==> config.mk <==
export PLATFORM = ihp-sg13g2
export DESIGN_NAME = ahb_bus_matrix_default_slave_errlog
export DESIGN_NICKNAME = d
export VERILOG_FILES = /design/src/rtl/ahb_bm_pkg.sv /design/src/rtl/ahb_bus_matrix_errlog_fifo.sv /design/src/rtl/ahb_bus_matrix_default_slave_errlog.sv
export SDC_FILE = /design/constraint.sdc
export NUM_CORES = 1
export LEC_CHECK = 0
export BUFFER_PORTS_ARGS = -buffer_cell sg13g2_buf_2
export CAP_MARGIN = 10
export CORE_ASPECT_RATIO = 0.8
export CORE_MARGIN = 17
export CORE_UTILIZATION = 59
export DETAILED_ROUTE_END_ITERATION = 16
export GPL_ROUTABILITY_DRIVEN = 0
export PLACE_DENSITY = 0.83
export SYNTH_ARGS = -nofsm -noshare
export SYNTH_HDL_FRONTEND = slang
export SYNTH_SLANG_ARGS = --single-unit
==> constraint.sdc <==
create_clock -name HCLK -period 1.75 [get_ports HCLK]
set_clock_uncertainty 0.05 [all_clocks]
set_input_delay 0.2625 -clock HCLK [delete_from_list [all_inputs] [get_ports HCLK]]
set_output_delay 0.2625 -clock HCLK [all_outputs]
set_load 0.01 [all_outputs]
==> src/rtl/ahb_bm_pkg.sv <==
// Shared encodings for the bus-matrix default slave: AHB response and
// transfer codes plus the default-slave FSM state type.
package ahb_bm_pkg;

  localparam logic [1:0] HRESP_OKAY   = 2'b00;
  localparam logic [1:0] HRESP_ERROR  = 2'b01;

  localparam logic [1:0] HTRANS_IDLE   = 2'b00;
  localparam logic [1:0] HTRANS_BUSY   = 2'b01;
  localparam logic [1:0] HTRANS_NONSEQ = 2'b10;
  localparam logic [1:0] HTRANS_SEQ    = 2'b11;

  typedef enum logic [2:0] {
    IDLE = 3'd0,
    WAIT = 3'd1,
    ERR1 = 3'd2,
    ERR2 = 3'd3,
    OKW  = 3'd4
  } ds_state_t;

endpackage

==> src/rtl/ahb_bus_matrix_errlog_fifo.sv <==
// Fault-record FIFO. Pointers carry one extra wrap bit so full/empty come
// from a plain compare. The head record and its valid flag are registered:
// the next head is computed from the post-update read pointer, bypassing
// the incoming record when it lands exactly in the head slot.
module ahb_bus_matrix_errlog_fifo #(
  parameter int WIDTH = 37,
  parameter int DEPTH = 4
) (
  input  logic             clk,
  input  logic             rst_n,
  input  logic             push,
  input  logic             pop,
  input  logic [WIDTH-1:0] din,
  output logic             full,
  output logic             empty,
  output logic             head_valid,
  output logic [WIDTH-1:0] head
);

  localparam int AW = $clog2(DEPTH);

  logic [AW:0]      wr_ptr, rd_ptr, wr_nxt, rd_nxt;
  logic [WIDTH-1:0] mem [DEPTH];
  logic [WIDTH-1:0] head_nxt;
  logic             push_eff, pop_eff;

  assign empty = (wr_ptr == rd_ptr);
  assign full  = (wr_ptr[AW] != rd_ptr[AW]) && (wr_ptr[AW-1:0] == rd_ptr[AW-1:0]);

  // Pop is ignored when empty; a push while full only lands if a pop frees a slot.
  always_comb begin
    pop_eff  = pop & ~empty;
    push_eff = push & (~full | pop_eff);
    wr_nxt   = wr_ptr + {{AW{1'b0}}, push_eff};
    rd_nxt   = rd_ptr + {{AW{1'b0}}, pop_eff};
    if (push_eff && (wr_ptr[AW-1:0] == rd_nxt[AW-1:0]))
      head_nxt = din;
    else
      head_nxt = mem[rd_nxt[AW-1:0]];
  end

  // Record storage; contents need no reset because valid gates them.
  always_ff @(posedge clk) begin
    if (push_eff) mem[wr_ptr[AW-1:0]] <= din;
  end

  // Pointers and the registered head view.
  always_ff @(posedge clk or negedge rst_n) begin
    if (!rst_n) begin
      wr_ptr     <= '0;
      rd_ptr     <= '0;
      head       <= '0;
      head_valid <= 1'b0;
    end else begin
      wr_ptr     <= wr_nxt;
      rd_ptr     <= rd_nxt;
      head       <= head_nxt;
      head_valid <= (wr_nxt != rd_nxt);
    end
  end

endmodule

==> src/rtl/ahb_bus_matrix_default_slave_errlog.sv <==
// Default slave for the bus matrix: answers unmapped transfers after a
// programmable number of wait cycles with either the two-cycle ERROR
// response or a read-as-zero OKAY, and logs each fault for debug.
//
// Handshake: a transfer is accepted ("hit") in a cycle where HREADY=1,
// HSEL=1 and HTRANS is NONSEQ/SEQ; the response completes in the cycle
// this slave drives HREADYOUT=1. The log behaves as valid/ready: the head
// record is stable while log_valid=1 and is consumed by log_pop=1 in the
// same cycle; log_pop with log_valid=0 has no effect.
module ahb_bus_matrix_default_slave_errlog
  import ahb_bm_pkg::*;
#(
  parameter int ADDR_WIDTH   = 32,
  parameter int DATA_WIDTH   = 32,
  parameter int MASTER_WIDTH = 4,
  parameter int WAIT_STATES  = 0,
  parameter int RESP_ERROR   = 1,
  parameter int LOG_DEPTH    = 4,
  parameter int CNT_WIDTH    = 8
) (
  input  logic                    HCLK,
  input  logic                    HRESETn,
  input  logic                    HSEL,
  input  logic [ADDR_WIDTH-1:0]   HADDR,
  input  logic [1:0]              HTRANS,
  input  logic                    HWRITE,
  input  logic [MASTER_WIDTH-1:0] HMASTER,
  input  logic                    HREADY,
  output logic                    HREADYOUT,
  output logic [1:0]              HRESP,
  output logic [DATA_WIDTH-1:0]   HRDATA,
  output logic                    log_valid,
  output logic [ADDR_WIDTH-1:0]   log_addr,
  output logic                    log_write,
  output logic [MASTER_WIDTH-1:0] log_master,
  input  logic                    log_pop,
  output logic                    log_ovf,
  output logic [CNT_WIDTH-1:0]    err_count,
  input  logic                    err_clr,
  output logic                    irq,
  output ds_state_t               dbg_state
);

  localparam int REC_W = ADDR_WIDTH + 1 + MASTER_WIDTH;
  localparam logic [3:0] WCNT_LOAD = (WAIT_STATES > 0) ? 4'(WAIT_STATES - 1) : 4'd0;
  // State entered once the wait cycles are spent.
  localparam ds_state_t RESP_ST = (RESP_ERROR != 0) ? ERR1 : OKW;
  // State entered on a hit; zero-wait OKAY simply stays in IDLE.
  localparam ds_state_t HIT_ST  = (WAIT_STATES > 0) ? WAIT : RESP_ST == ERR1 ? ERR1 : IDLE;

  ds_state_t         state, state_nxt;
  logic [3:0]        wcnt, wcnt_nxt;
  logic              ready_nxt;
  logic [1:0]        resp_nxt;
  logic              hit;
  logic              fifo_full, fifo_empty;
  logic [REC_W-1:0]  head;
  logic              unused_ok;

  assign hit       = HREADY & HSEL & HTRANS[1];
  assign HRDATA    = '0;
  assign irq       = log_valid | log_ovf;
  assign dbg_state = state;
  assign unused_ok = &{1'b0, HTRANS[0], fifo_empty};
  assign {log_addr, log_write, log_master} = head;

  // Next state, wait counter and the response the next state will present.
  always_comb begin
    state_nxt = state;
    wcnt_nxt  = wcnt;
    ready_nxt = 1'b1;
    resp_nxt  = HRESP_OKAY;
    case (state)
      IDLE, ERR2, OKW: begin
        if (hit) begin
          state_nxt = HIT_ST;
          wcnt_nxt  = WCNT_LOAD;
        end else begin
          state_nxt = IDLE;
        end
      end
      WAIT: begin
        if (wcnt == 4'd0) state_nxt = RESP_ST;
        else              wcnt_nxt  = wcnt - 4'd1;
      end
      ERR1:    state_nxt = ERR2;
      default: state_nxt = IDLE;
    endcase
    case (state_nxt)
      WAIT:    ready_nxt = 1'b0;
      ERR1: begin
        ready_nxt = 1'b0;
        resp_nxt  = HRESP_ERROR;
      end
      ERR2:    resp_nxt  = HRESP_ERROR;
      default: ;
    endcase
  end

  // State register with the bus response registered from the next state.
  always_ff @(posedge HCLK or negedge HRESETn) begin
    if (!HRESETn) begin
      state     <= IDLE;
      wcnt      <= 4'd0;
      HREADYOUT <= 1'b1;
      HRESP     <= HRESP_OKAY;
    end else begin
      state     <= state_nxt;
      wcnt      <= wcnt_nxt;
      HREADYOUT <= ready_nxt;
      HRESP     <= resp_nxt;
    end
  end

  // Saturating fault counter and sticky overflow flag; clear wins.
  always_ff @(posedge HCLK or negedge HRESETn) begin
    if (!HRESETn) begin
      err_count <= '0;
      log_ovf   <= 1'b0;
    end else if (err_clr) begin
      err_count <= '0;
      log_ovf   <= 1'b0;
    end else begin
      if (hit && (err_count != '1)) err_count <= err_count + CNT_WIDTH'(1);
      if (hit && fifo_full && !log_pop) log_ovf <= 1'b1;
    end
  end

  ahb_bus_matrix_errlog_fifo #(
    .WIDTH (REC_W),
    .DEPTH (LOG_DEPTH)
  ) u_fifo (
    .clk        (HCLK),
    .rst_n      (HRESETn),
    .push       (hit),
    .pop        (log_pop),
    .din        ({HADDR, HWRITE, HMASTER}),
    .full       (fifo_full),
    .empty      (fifo_empty),
    .head_valid (log_valid),
    .head       (head)
  );

endmodule

==> impl_metrics.py <==
metrics = {
    "power_and_ir_drop": {
        "power_mw": 20.0,
        "power_per_cell_area_nw_per_um2": 872,
        "ir_drop_uv": 26900,
        "p_leak_nw": 752,
    },
    "sta": {
        "setup_slack_ns": 0.0590,
        "finalHoldViolCount": 0,
        "period_share_pct": 96.6,
        "drv_fanout": 0,
        "min_period_ns": 1.69,
        "slew_headroom_pct": 85.3,
        "slew_violations": 0,
        "fmax_ghz": 0.591,
        "setup_viol": 0,
        "worstMarginPinSlew_ns": 0.369,
    },
    "outcome": {
        "outcome": "complete, no violations",
    },
    "global_route": {
        "grt_max_degree": 9,
        "grt_util_all_layers_pct": 10.4,
        "grt_pass1_vias": 8469,
        "grt_pass1_wl_um": 58800,
        "antenna_found_initial": 0,
        "grt.overflow.total": 0,
    },
    "finish": {
        "register_area_um2": 10200,
        "fin_cells": 1302,
        "multi_input_area_um2": 7620,
        "final_area_um2": 23000,
        "area_growth_pct": 16.7,
        "nets": 1347,
        "drive_gt1_share_pct": 15.6,
        "insertedDiodeCount": 0,
        "nFillCells": 1394,
    },
    "die": {
        "coreArea_um2": 32300,
        "die_y_um": 197,
        "num_rows": 42,
        "initial_core_util_pct": 60.9,
        "io_pins": 131,
        "die-width_um": 238,
        "num_tap_cells": 0,
        "fp.dieArea_um2": 47000,
    },
    "yosys": {
        "synth_common_cells": "dfrbpq_1, mux2_1, o21ai_1",
        "synth_ff_type": "dfrbpq_1",
        "avgSynthCellArea_um2": 20.4,
        "yosysMostFrequentCell": "dfrbpq_1",
        "syn_inst": 964,
        "synth_cell_types": 35,
        "yosysTopAreaCell": "dfrbpq_1",
        "synth_area_leaders": "dfrbpq_1, mux2_1, a221oi_1",
        "synth_top_area_share_pct": 51.8,
        "ys_seq_area_share_pct": 51.8,
        "ys_ff_latch": 208,
        "ys_warn_count": 1,
        "syn_area_um2": 19700,
    },
    "place": {
        "dpl_cell_area_um2": 21500,
        "io_buffers": 95,
        "dp_slack_ns": -0.0237,
        "numPlacedInstances": 1258,
        "dp_hpwl_um": 28500,
    },
    "cts": {
        "cts.root.buffer_cell": "buf_8",
        "cts_tree": "done",
        "cts_sinks": 208,
        "cts_max_path_buffers": 3,
        "insertion_delay_ns": 0.30,
        "htreeDepth": 2,
        "clk_pin_slew_worst_paths_ns": 0.03,
        "postCtsHoldBufs": 0,
        "cts_made_buffers": 31,
    },
    "drt": {
        "via_count": 8216,
        "wl_metal2_um": 19400,
        "drc": 0,
        "routed-wl-metal4_um": 1500,
        "wl_metal3_um": 17000,
        "ant_nets": 0,
        "wl_um": 37900,
        "dr.pass1.iters": 5,
        "drtIter0Drc": 602,
        "post_drt_wl_per_cell_um": 29.1,
        "routed_via_density": 6.31,
    },
    "critical_path": {
        "arrival_ns": 1.82,
        "cp-end-kind": "register",
        "critPathKind": "reg2reg",
        "worst_r2r_endpoint": "u_fifo.mem[2][20]",
        "startpoint_type": "register",
        "cp.required_ns": 1.88,
        "ff2ff_path_depth": 8,
        "r2r-start": "u_fifo.wr_ptr[2]",
        "path_max_fanout": 8,
        "startpoint": "u_fifo.wr_ptr[2]",
        "r2r_slack_ns": 0.06,
    },
    "min_path": {
        "holdPathStages": 2,
        "hold_class": "in2reg",
        "whs_endpoint": "log_ovf",
        "min_from": "err_clr",
    },
    "flow_run": {
        "cap_violations": 0,
    },
}
report_power, final:
group          internal, mW  switching, mW  total, mW
sequential             9.41          0.750       10.2
clock                  2.52           1.35       3.87
combinational          2.84           3.16       6.00
total                  14.8           5.26       20.0
final cells by class:
class,count,share of cell area (%)
multi-input cells,610,33.2
inverters,15,0.379
clock buffers,33,6.04
tie cells,182,5.75
flip-flops and latches,208,44.3
repair buffers,254,10.3
cell families (layout without fill, tap and decap cells):
kind of cell    after synthesis  after routing  share of synthesized area [%]
simple gates                247            247                           11.9
flops                       208            208                           51.8
compound gates              187            187                           10.8
mux                         162            162                           14.9
buf+inv                     144            302                           9.47
xor+xnor                     14             14                           1.03
other cells                   2            182                         0.0737
registers in the layout, indices dropped and copies added (netlist names):
| register | flops |
|---|---|
| u_fifo.mem | 148 |
| u_fifo.head | 37 |
| err_count | 8 |
| wcnt | 4 |
| u_fifo.rd_ptr | 3 |
| u_fifo.wr_ptr | 3 |
| dbg_state | 2 |
| HREADYOUT | 1 |
| log_ovf | 1 |
| u_fifo.head_valid | 1 |
per-layer routing:
layer   up-vias  share of wire [%]  global-route usage, %
Metal5        -                  0                      0
Metal4        0                4.0                  0.197
Metal3      289                 45                   16.9
Metal2     3782                 51                   25.6
Metal1     4145                  -                      -
cell usage in the layout, fill, tap and decap left out:
| cell type | netlist | final |
|---|---|---|
| o21ai_1 | 83 | 83 |
| a21o_1 | 3 | 3 |
| nand2_1 | 24 | 24 |
| xnor2_1 | 5 | 5 |
| xor2_1 | 9 | 9 |
| nand4_1 | 6 | 6 |
| tiehi | 1 | 148 |
| mux2_1 | 162 | 162 |
| nand3b_1 | 1 | 1 |
| a21oi_1 | 16 | 16 |
| inv_1 | 14 | 14 |
| nor2b_1 | 5 | 5 |
| nand3_1 | 78 | 78 |
| buf_16 | 6 | 28 |
| and3_2 | 1 | 1 |
| nor3_1 | 14 | 14 |
| buf_2 | 21 | 139 |
| nor4_1 | 4 | 4 |
| dfrbpq_1 | 208 | 208 |
| or2_1 | 4 | 4 |
| tielo | 1 | 34 |
| and3_1 | 7 | 7 |
| nor2_1 | 27 | 26 |
| or3_1 | 34 | 34 |
| a221oi_1 | 73 | 73 |
| a21oi_2 | 1 | 1 |
| nor3_2 | 2 | 2 |
| buf_4 | 23 | 13 |
| buf_8 | 25 | 16 |
| and4_1 | 1 | 1 |
| and2_1 | 38 | 38 |
| buf_1 | 54 | 91 |
| inv_4 | 1 | 1 |
| a22oi_1 | 11 | 11 |
| nor2_2 | 1 | 2 |
stage by stage:
stage               hold slack [ns]  util, %  TNS, ns
detailed placement            0.234     66.5  -0.0411
global route                0.00101     71.1   -0.414
global placement              0.232     66.5        0
CTS                          0.0194     70.8        0
finish                       0.0340     71.1        0
floorplan                     0.216        -        0
worst max-delay path: stages, from the launching register on:
cell	delay (ns)
dfrbpq_1	0.22
xnor2_1	0.16
buf_2	0.14
nor3_2	0.05
nor2b_1	0.10
nor4_1	0.30
buf_4	0.26
buf_8	0.12
mux2_1	0.17
how the worst max path moves through the flow:
stage | depth (start not counted) | to | slack (ns)
4_1_cts | 9 | u_fifo.head[23] | 0.005
5_1_grt | 9 | u_fifo.head[23] | -0.04
6_report | 8 | u_fifo.mem[2][20] | 0.06
3_3_place_gp | 8 | u_fifo.head[32] | 0.05
3_5_place_dp | 9 | u_fifo.head[21] | -0.02
2_1_floorplan | 11 | u_fifo.head[10] | 0.34
what timing repair did:
action	4_1_cts	5_1_grt
pin swaps	1	10
setup buffers	1	10
resized for setup	0	12
endpoints found under the setup margin	11	42
Power figures use the tool's default switching activity.
